File: src/rtl/toggle_req_pkg.sv
// Shared types and constants for the toggle request generator and its gap counter.
package toggle_req_pkg;

    typedef enum logic [1:0] {
        ST_IDLE  = 2'd0,
        ST_PULSE = 2'd1,
        ST_GAP   = 2'd2,
        ST_DONE  = 2'd3
    } state_t;

    localparam int DEF_CNT_W  = 8;
    localparam int DEF_PER_W  = 8;
    localparam int MIN_PERIOD = 1;

endpackage

File: src/rtl/toggle_gap_ctr.sv
// Loadable down-counter that times the idle cycles between consecutive toggle pulses.
module toggle_gap_ctr
    import toggle_req_pkg::*;
#(
    parameter int PER_W = DEF_PER_W
) (
    input  logic             clk,
    input  logic             reset,
    input  logic             i_load,
    input  logic [PER_W-1:0] i_load_val,
    input  logic             i_dec,
    output logic             o_is_one
);

    logic [PER_W-1:0] r_count;

    // Never steps below zero; the owner leaves GAP once the count reads one.
    always_ff @(posedge clk) begin
        if (reset) begin
            r_count <= '0;
        end else if (i_load) begin
            r_count <= i_load_val;
        end else if (i_dec && (r_count != '0)) begin
            r_count <= r_count - PER_W'(1);
        end
    end

    assign o_is_one = (r_count == PER_W'(1));

endmodule

File: src/rtl/toggle_req_gen.sv
// Emits N single-cycle toggle requests P cycles apart and tracks the expected T flip-flop state.
// Build option: TOGGLE_REQ_GEN_CHECK_EN adds a sticky q_fb versus q_exp mismatch flag on err.
module toggle_req_gen
    import toggle_req_pkg::*;
#(
    parameter int CNT_W = DEF_CNT_W,
    parameter int PER_W = DEF_PER_W
) (
    input  logic             clk,
    input  logic             reset,
    input  logic             cmd_valid,
    output logic             cmd_ready,
    input  logic [CNT_W-1:0] cmd_count,
    input  logic [PER_W-1:0] cmd_period,
    input  logic             abort,
    output logic             t,
    output logic             busy,
    output logic             done,
    output logic             q_exp,
    input  logic             q_fb,
    output logic             err
);

    state_t           r_state;
    state_t           w_state_next;
    logic [CNT_W-1:0] r_pulses_left;
    logic [PER_W-1:0] r_period;
    logic [PER_W-1:0] w_period_eff;
    logic             r_q_exp;
    logic             w_accept;
    logic             w_last_pulse;
    logic             w_period_one;
    logic             w_gap_load;
    logic             w_gap_dec;
    logic             w_gap_is_one;

    // A zero period would never advance, so it is promoted to back-to-back pulses.
    assign w_period_eff = (cmd_period < PER_W'(MIN_PERIOD)) ? PER_W'(MIN_PERIOD) : cmd_period;
    assign w_accept     = cmd_valid && (r_state == ST_IDLE) && !abort;
    assign w_last_pulse = (r_pulses_left == CNT_W'(1));
    assign w_period_one = (r_period == PER_W'(MIN_PERIOD));
    assign w_gap_load   = (r_state == ST_PULSE);
    assign w_gap_dec    = (r_state == ST_GAP);

    toggle_gap_ctr #(
        .PER_W(PER_W)
    ) u_gap_ctr (
        .clk        (clk),
        .reset      (reset),
        .i_load     (w_gap_load),
        .i_load_val (r_period - PER_W'(1)),
        .i_dec      (w_gap_dec),
        .o_is_one   (w_gap_is_one)
    );

    always_ff @(posedge clk) begin
        if (reset) begin
            r_state <= ST_IDLE;
        end else begin
            r_state <= w_state_next;
        end
    end

    always_comb begin
        w_state_next = r_state;
        unique case (r_state)
            ST_IDLE: begin
                if (w_accept) begin
                    w_state_next = (cmd_count == '0) ? ST_DONE : ST_PULSE;
                end
            end
            ST_PULSE: begin
                if (abort) begin
                    w_state_next = ST_IDLE;
                end else if (w_last_pulse) begin
                    w_state_next = ST_DONE;
                end else if (!w_period_one) begin
                    w_state_next = ST_GAP;
                end
            end
            ST_GAP: begin
                if (abort) begin
                    w_state_next = ST_IDLE;
                end else if (w_gap_is_one) begin
                    w_state_next = ST_PULSE;
                end
            end
            ST_DONE: begin
                w_state_next = ST_IDLE;
            end
            default: begin
                w_state_next = ST_IDLE;
            end
        endcase
    end

    always_comb begin
        t         = (r_state == ST_PULSE);
        done      = (r_state == ST_DONE);
        cmd_ready = (r_state == ST_IDLE);
        busy      = (r_state != ST_IDLE);
    end

    // A pulse cycle always counts and toggles parity, even when abort arrives alongside it.
    always_ff @(posedge clk) begin
        if (reset) begin
            r_pulses_left <= '0;
            r_period      <= PER_W'(MIN_PERIOD);
            r_q_exp       <= 1'b0;
        end else begin
            if (w_accept) begin
                r_pulses_left <= cmd_count;
                r_period      <= w_period_eff;
            end
            if (r_state == ST_PULSE) begin
                r_pulses_left <= r_pulses_left - CNT_W'(1);
                r_q_exp       <= ~r_q_exp;
            end
        end
    end

    assign q_exp = r_q_exp;

`ifdef TOGGLE_REQ_GEN_CHECK_EN
    logic r_err;

    always_ff @(posedge clk) begin
        if (reset) begin
            r_err <= 1'b0;
        end else if (q_fb != r_q_exp) begin
            r_err <= 1'b1;
        end
    end

    assign err = r_err;
`else
    logic w_unused_q_fb;

    assign w_unused_q_fb = q_fb;
    assign err           = 1'b0;
`endif

endmodule

File: config.mk
export PLATFORM = asap7
export DESIGN_NAME = toggle_req_gen
export DESIGN_NICKNAME = d
export VERILOG_FILES = /design/src/rtl/toggle_req_pkg.sv /design/src/rtl/toggle_gap_ctr.sv /design/src/rtl/toggle_req_gen.sv
export SDC_FILE = /design/constraint.sdc
export NUM_CORES = 1
export LEC_CHECK = 0
export ABC_AREA = 0
export ABC_CLOCK_PERIOD_IN_PS = 440
export BUFFER_PORTS_ARGS = -buffer_cell BUFx2_ASAP7_75t_R
export CORE_MARGIN = 3
export CORE_UTILIZATION = 55
export CORNER = WC
export CTS_CLUSTER_DIAMETER = 10
export CTS_CLUSTER_SIZE = 25
export DETAILED_ROUTE_END_ITERATION = 8
export GPL_TIMING_DRIVEN = 0
export PLACE_DENSITY = 0.77
export SLEW_MARGIN = 10
export SYNTH_ARGS = -nofsm -noshare
export SYNTH_HDL_FRONTEND = slang
export SYNTH_SLANG_ARGS = --single-unit
File: constraint.sdc
# times in ps, capacitances in fF
create_clock -name clk -period 440 [get_ports clk]
set_input_delay 44 -clock clk [delete_from_list [all_inputs] [get_ports clk]]
set_output_delay 44 -clock clk [all_outputs]
set_load 2 [all_outputs]
Word-level counts from Yosys, hierarchy flattened
Index checks and enable logic that the tools add are counted.
Word-level totals
  register bits: 27
  input bits: 21
Cells by class
  add/subtract/negate cells: 3
  magnitude comparators: 1
  equal/unequal tests: 9
  muxes and demuxes: 13
  bitwise gates (word level): 1
  reduce and logical (&&, ||, !) cells: 11
Operator list (number)
  $mux 8: 5
  $eq 8x1->1 const B: 3
  $sub 8x1->8 const B: 3
  $mux 2: 7
  $logic_not 8->1: 1
  $lt 8x1->1 const B: 1
  $pmux 2 s4: 1
  $reduce_bool 8->1: 1
  $reduce_bool 2->1: 3
  $eq 2x2->1 const B: 2
  $ne 4x4->1 const B: 1
  $logic_and 1x1->1: 3
  $ne 3x3->1 const B: 1
  $reduce_and 3->1: 1
  $eq 2x1->1 const B: 1
  $logic_not 2->1: 1
  $ne 2x1->1 const B: 1
  $logic_not 1->1: 1
  $not 1->1: 1

Logic depth before layout (Yosys ltp)
Gate-level depths: netlist of run 1.
  depth in word-level cells: 5
  depth in mapped cells: 8

Modules after synthesis
Synthesis of run 1 repeated with hierarchy kept, for this count alone.
Second synthesis, totals
  cells, all modules: 203
  area, all modules: 26.025 sq um
Modules (own cells, without submodules)
  toggle_req_gen: instances 1, cells an instance 140, area an instance 17.715 sq um, seq. area each 5.540 sq um
  toggle_gap_ctr: instances 1, cells an instance 63, area an instance 8.311 sq um, seq. area each 2.333 sq um

Least setup slack after synthesis of run 1
No wires, ideal clock.
  path type: register to register
  from: register u_gap_ctr.r_count[1]
  to: register u_gap_ctr.r_count[4]
  library setup time: 7.9 ps
  arrival time: 396.4 ps
  required time: 432.1 ps
  slack: 35.7 ps
  cell stages (with the launch flop): 7
  path buffers: 1
  cells stage by stage: DFFHQNx1 AND4x2 AOI211x1 AND4x2 AO21x1 OA211x2 BUFx6f
Between the ends
  cells in the longest elaborated chain, start to end: 3
  elaborated cells on any way between the ends: 6
  classes of those cells: add/sub (1); mux (2); reduce/logical (3)
RTL lines
  from (decl): line toggle_gap_ctr.sv:15  | logic [PER_W-1:0] r_count;
  from (signal assigned): line toggle_gap_ctr.sv:22  | r_count <= i_load_val;
  from (signal assigned): line toggle_gap_ctr.sv:24  | r_count <= r_count - PER_W'(1);
  $sub 8x1->8 or $reduce_bool 8->1 (tied branches): line toggle_gap_ctr.sv:24, toggle_gap_ctr.sv:23
  $mux 8 or $logic_and 1x1->1 (tied branches): line toggle_gap_ctr.sv:23  | end else if (i_dec && (r_count != '0)) begin
  $mux 8 or $reduce_bool 2->1 (tied branches)
Parallel ways exist; a longest one is shown, timed or not. The select of a mux whose other input is x is not followed.
A chain may end at the register's enable or synchronous reset.

Worst setup path in the final report of run 1
  from: register u_gap_ctr.r_count[0]
  to: register u_gap_ctr.r_count[3]
Same word-level chain as after synthesis.

==> metrics, run 1 <==
result of the run=finished clean; Critical Path Sink Type=register; portion of the clock cycle consumed by the worst path in the final layout=95.6%; part of the total power dissipated in the clock network=28.4%; Row Count=24; CP Launch Type=register; CTS tree=built; post-synthesis instance total=212; peak fanout along the critical path=10; Worst Max-Slew Pin Slew=104 ps; length of the first detailed-routing pass in iterations=3; post-synth top area cell=DFFHQNx1; total net switching power=0.0000391 W; via count of the first global-routing pass=1777; Warnings, synthesis=1; total of max-cap violations=0; DRC violation total after the first TritonRoute iteration=99; cells taking the most area after synthesis=DFFHQNx1 (30%), NAND2x1 (7.0%), OA211x2 (6.3%); Via Count=1979; setup repair after global routing missed its margin=no; setup TNS=0 ps; final setup violating endpoints=0; upper clock frequency limit=2380 MHz; Pwr Density=4810 nW/um2; final worst clock skew=9.36 ps; unique cell type count in the Yosys netlist=38; switching share of power=26.7%; Post-Route Hold Slack=10.9 ps; commonest cells in the netlist=DFFHQNx1 (27), NAND2x1 (21), BUFx2 (19); die extent in y=12.9 um; Reg power frac=45.5%; number of buffers created by CTS=3; Async S/R FF share, synth=0%; cell seen most often among critical-path stages=BUFx6f; flip-flop cell with the highest count after synthesis=DFFHQNx1; cell breakdown of the critical path=BUFx6f > AND4x1 > AOI211x1 > AND4x2 > XNOR2x1 > OA211x2 > BUFx6f; number of clock sinks=27; Final nets=269; Crit Path Class=reg -> reg; level count of the clock H-tree=1; proportion of layout cells with a drive suffix above 1=44.9%; core outline area=44.4 um2; worst path bufs/invs=2; maximum number of pins on one net before global-route repair=17; post-route DRC violation count=0; worst setup slack after layout=19.4 ps; area fraction of the dominant cell type after synthesis=30.2%; number of ports placed on the die boundary=27; Leakage Power=400 nW; buffers from clock root to sink, at most=2; post-route ant nets=0; required time at the worst-slack endpoint=502 ps; post-layout instance count excluding filler cells=295; die boundary width=12.9 um; most numerous cell in the Yosys netlist=DFFHQNx1; Worst Hold Class=in -> reg; crit-path max cell delay=97 ps; initial cell density of the core=58.8%; cell at the slowest stage of the critical path=DFFHQNx1; later-pin clock latency in the skew report=80 ps; Wirelength per Cell=1.81 um; fin crit period=421 ps; cell count after placement=283; Remaining Overflow, GRT=0; clock slew at the register clock pins of the worst setup and hold paths=78 ps; post-detailed-routing wire length=533 um; number of buffer cells added on primary ports=23; fill cell total of the finished layout=273; cell area after synthesis=26.1 um2; syn nets=233; Arrival @ worst endpoint=482 ps; total global routing track utilization=3.84%; routability-driven placement congestion ratio=0.502; Power, Total=0.000147 W; via/cell ratio=6.71; HPWL after DPL=408 um; sequential area share after synthesis=30.2%; power share of the combinational group=26.1%; Area Overhead vs Synth=16.8%; worst IR drop on VDD=1.37 mV; Final Hold Vio Count=0; die footprint=166 um2; tightest slew margin relative to the limit=67.4%; count of state elements after synthesis=27; global-route wire length before repair=841 um; cell at the root of the clock tree=BUFx2; internal power=0.000107 W; Slew Viols, Final=0; Post-Place Worst Slack=6.33 ps; post-synthesis area per instance=0.123 um2; Worst path top cell family by delay=simple AND/OR/NAND/NOR gates; antenna fix cells=0
[cells in the final DEF, fill, tap and decap left out, drive strengths merged, types with 5 or more instances in the layout]
cell type,count
DFFHQN,27
AND5,5
AND3,14
BUF,62
INV,18
NAND2,22
NOR2,5
OR3,8
AND2,5
AOI21,8
OR4,5
AND4,9
XNOR2,6
AO21,9
OA211,14
OA21,11
[through the flow]
stage / util (%) / cell area (um2)
floorplan: - / 26.1
global placement: 65.7 / 29.2
detailed placement: 65.7 / 29.2
CTS: 67.8 / 30.2
global route: 68.6 / 30.5
finish: 68.6 / 30.5
[sequential cells by signal, summed over array words and instances, names as in the netlist]
signal	cells
q_exp	1
r_pulses_left	8
r_period	8
u_gap_ctr.r_count	8
r_state	2
[worst paths after layout]
kind	endpoint	cells after the start	from	slack (ps)
setup reg to reg	u_gap_ctr.r_count[3]	7	u_gap_ctr.r_count[0]	19
hold / removal	r_pulses_left[6]	4	cmd_count[6]	11
setup / recovery	u_gap_ctr.r_count[3]	7	u_gap_ctr.r_count[0]	19
hold reg to reg	r_pulses_left[6]	2	r_pulses_left[6]	96
[metal layers]
layer	routed length (um)	vias to the layer above	global-route usage (%)
M2	195	1043	8.56
M6	0	0	0
M7	0	-	0
M1	-	807	-
M3	237	110	6.84
M4	67	19	1.67
M5	33	0	1.70
[area by class of cell]
class | instances | area [um2] | area share, %
multi-input combinational | 139 | 15.1 | 49.4
sequential | 27 | 7.87 | 25.8
buffer | 27 | 2.35 | 7.70
timing repair buffer | 31 | 2.26 | 7.41
tap | 48 | 1.40 | 4.59
inverter | 18 | 0.846 | 2.77
clock buffer | 4 | 0.656 | 2.15
tie | 1 | 0.0437 | 0.143
[repair_timing]
item,4_1_cts,5_1_grt
resized for setup,1,1
hold endpoints to repair,3,0
setup buffers,1,4
pin swaps,0,0
hold buffers,3,0
setup endpoints to repair,1,3
[worst reg2reg max path: cells and delay by family, from the launching register on]
family / cells / stage delay [ps]
simple gates: 2 / 107
compound gates: 2 / 100
buf+inv: 2 / 63
xor+xnor: 1 / 37
flops: 1 / 97
[power groups by stage]
stage / registers [W] / logic [W] / clock network, W
2_1_floorplan: 0.0000685 / 0.0000313 / 0
3_3_place_gp: 0.0000690 / 0.0000372 / 0
3_5_place_dp: 0.0000691 / 0.0000373 / 0
4_1_cts: 0.0000668 / 0.0000380 / 0.0000421
5_1_grt: 0.0000672 / 0.0000402 / 0.0000433
6_report: 0.0000668 / 0.0000382 / 0.0000417
[cell families after synthesis]
group | after synthesis | synth area share (%)
buffers and inverters | 45 | 12.2
DFF | 27 | 30.2
and+or+nand+nor | 80 | 30.5
AOI/OAI and AO/OA | 50 | 21.4
other | 1 | 0.168
xor gates and xnor gates | 9 | 5.58
Power figures use the tool's default switching activity.
==> run 2: changes to the inputs <==
- ABC_AREA: 0 -> 1
- PLACE_DENSITY: 0.77 -> 0.76
==> metrics, run 2 <==
result of the run=finished clean (unchanged); length of the first detailed-routing pass in iterations=2 (was 3); most frequent standard cell in the layout excluding fill and tap cells=NAND2x1 (was BUFx2); post-route standard cell area excluding fillers=33.8 um2 (was 30.5 um2); final standard cell utilization of the core=66.1% (was 68.6%); peak fanout along the critical path=9 (was 10); Crit Path Class=reg -> reg (unchanged); area taken by flip-flops and latches=7.87 um2 (unchanged); total global routing track utilization=3.92% (was 3.84%); area of the multi-input gates=18.9 um2 (was 15.1 um2); die footprint=178 um2 (was 166 um2); Async S/R FF share, synth=0% (unchanged); post-place instance area=32.8 um2 (was 29.2 um2); later-pin clock latency in the skew report=77 ps (was 80 ps); proportion of layout cells with a drive suffix above 1=32.2% (was 44.9%); unique cell type count in the Yosys netlist=30 (was 38); maximum number of pins on one net before global-route repair=15 (was 17); initial cell density of the core=57.9% (was 58.8%); commonest cells in the netlist=NAND2x1 (44), AOI21x1 (32), DFFHQNx1 (27) (was DFFHQNx1 (27), NAND2x1 (21), BUFx2 (19)); setup repair after global routing missed its margin=no (unchanged); Final nets=308 (was 269); via/cell ratio=6.17 (was 6.71); number of clock sinks=27 (unchanged); post-route ant nets=0 (unchanged); post-synth top area cell=DFFHQNx1 (unchanged); Via Count=2087 (was 1979); switching share of power=40.5% (was 26.7%); via count of the first global-routing pass=2080 (was 1777); worst IR drop on VDD=1.60 mV (was 1.37 mV); antenna fix cells=0 (unchanged); Post-CTS Setup Inserts=0 (was 1); syn nets=270 (was 233); post-layout instance count excluding filler cells=338 (was 295); worst setup slack after layout=17.3 ps (was 19.4 ps); Row Count=26 (was 24); post-route DRC violation count=0 (unchanged); flip-flop cell with the highest count after synthesis=DFFHQNx1 (unchanged); final worst clock skew=7.25 ps (was 9.36 ps); Remaining Overflow, GRT=0 (unchanged); cell at the root of the clock tree=BUFx2 (unchanged); Worst Hold Class=in -> reg (unchanged); number of buffers created by CTS=3 (unchanged); tightest slew margin relative to the limit=47.5% (was 67.4%); most numerous cell in the Yosys netlist=NAND2x1 (was DFFHQNx1); Wirelength per Cell=1.65 um (was 1.81 um); post-synthesis instance total=249 (was 212); Reg power frac=39.6% (was 45.5%); number of hold buffers added after CTS=10 (was 3); Worst Max-Slew Pin Slew=168 ps (was 104 ps); most frequent cells in the layout=NAND2x1 (44), BUFx2 (43), AOI21x1 (32) (was BUFx2 (53), DFFHQNx1 (27), NAND2x1 (20)); die boundary width=13.3 um (was 12.9 um); total of max-cap violations=0 (unchanged); Warnings, synthesis=1 (unchanged); internal power=0.000112 W (was 0.000107 W); Post-Place Worst Slack=27.5 ps (was 6.33 ps); HPWL after DPL=454 um (was 408 um); portion of the clock cycle consumed by the worst path in the final layout=96.1% (was 95.6%); Arrival @ worst endpoint=483 ps (was 482 ps); fin crit period=423 ps (was 421 ps); worst hold path depth=5 (was 4); CTS tree=built (unchanged); final setup violating endpoints=0 (unchanged); upper clock frequency limit=2370 MHz (was 2380 MHz); clock slew at the register clock pins of the worst setup and hold paths=72 ps (was 78 ps); sequential area share after synthesis=26.6% (was 30.2%); Pwr Density=5590 nW/um2 (was 4810 nW/um2); DRC violation total after the first TritonRoute iteration=38 (was 99); post-synthesis area per instance=0.119 um2 (was 0.123 um2); cell area after synthesis=29.6 um2 (was 26.1 um2); Worst Reg-to-Reg Cells=8 (was 7); post-CTS resize count=0 (was 1); total net switching power=0.0000766 W (was 0.0000391 W); cell count after placement=324 (was 283); Leakage Power=394 nW (was 400 nW); buffers from clock root to sink, at most=2 (unchanged); Critical Path Sink Type=register (unchanged); fill cell total of the finished layout=293 (was 273); setup TNS=0 ps (unchanged); area fraction of the dominant cell type after synthesis=26.6% (was 30.2%); number of buffer cells added on primary ports=23 (unchanged); cells taking the most area after synthesis=DFFHQNx1 (27%), NAND2x1 (13%), AOI21x1 (13%) (was DFFHQNx1 (30%), NAND2x1 (7.0%), OA211x2 (6.3%)); Final Hold Vio Count=0 (unchanged); Slew Viols, Final=0 (unchanged); CP Launch Type=register (unchanged); required time at the worst-slack endpoint=500 ps (was 502 ps); core outline area=51.2 um2 (was 44.4 um2); global-route wire length before repair=931 um (was 841 um); count of state elements after synthesis=27 (unchanged); level count of the clock H-tree=1 (unchanged); post-detailed-routing wire length=557 um (was 533 um); die extent in y=13.3 um (was 12.9 um); routability-driven placement congestion ratio=0.548 (was 0.502); number of ports placed on the die boundary=27 (unchanged); power share of the combinational group=47.4% (was 26.1%); part of the total power dissipated in the clock network=13.0% (was 28.4%); Area Overhead vs Synth=14.2% (was 16.8%); Largest regs=r_period x8, r_pulses_left x8, u_gap_ctr.r_count x8 (unchanged)
run 2: worst paths after layout:
path,from,endpoint,slack (ps)
setup / recovery,u_gap_ctr.r_count[1],u_gap_ctr.r_count[5],17
hold / removal,reset,u_gap_ctr.r_count[5],13
setup reg to reg,u_gap_ctr.r_count[1],u_gap_ctr.r_count[5],17
hold reg to reg,q_exp,q_exp,97
run 2: per-stage QoR:
| stage | power, W | hold WS (ps) |
|---|---|---|
| 6_report | 0.000189 | 12.6 |
| 5_1_grt | 0.000197 | 8.21 |
| 4_1_cts | 0.000190 | 11.2 |
| 3_5_place_dp | 0.000166 | 70.4 |
| 3_3_place_gp | 0.000165 | 69.9 |
| 2_1_floorplan | 0.000154 | 54.3 |
run 2: area by class of cell:
cell class	count	area share, %
plain buffers	14	4.31
clock buffers	4	0.862
inverters	27	4.05
multi-input cells	180	55.8
flip-flops and latches	27	23.3
well taps	52	4.48
tie cells	1	0.129
repair buffers	33	7.11
run 2: layer usage:
layer	up-vias	global-route usage, %	routed length (um)
M7	-	0	0
M1	882	-	-
M2	1103	8.45	218
M5	0	1.85	38
M3	70	7.27	253
M6	0	0	0
M4	32	1.53	47
run 2: logic make-up after synthesis:
group | share of synthesized area (%)
and+or+nand+nor | 32.6
DFF | 26.6
xor gates and xnor gates | 0.542
other | 0.148
buffers and inverters | 9.55
AOI/OAI and AO/OA | 30.5
run 2: power groups by stage:
stage / Sequential [W] / Clock (W) / Combinational, W
floorplan: 0.0000764 / 0 / 0.0000776
global placement: 0.0000772 / 0 / 0.0000879
detailed placement: 0.0000773 / 0 / 0.0000885
CTS: 0.0000749 / 0.0000249 / 0.0000899
global route: 0.0000755 / 0.0000269 / 0.0000947
finish: 0.0000749 / 0.0000246 / 0.0000896
run 2: critical path, stage by stage (launching register included):
cell and delay (ps):
DFFHQNx1 121, NAND2x2 33, NOR2x2 41, NAND2x2 21
AOI21x1 83, INVx4 42, NAND2x1 29, OAI21x1 20
INVx2 13
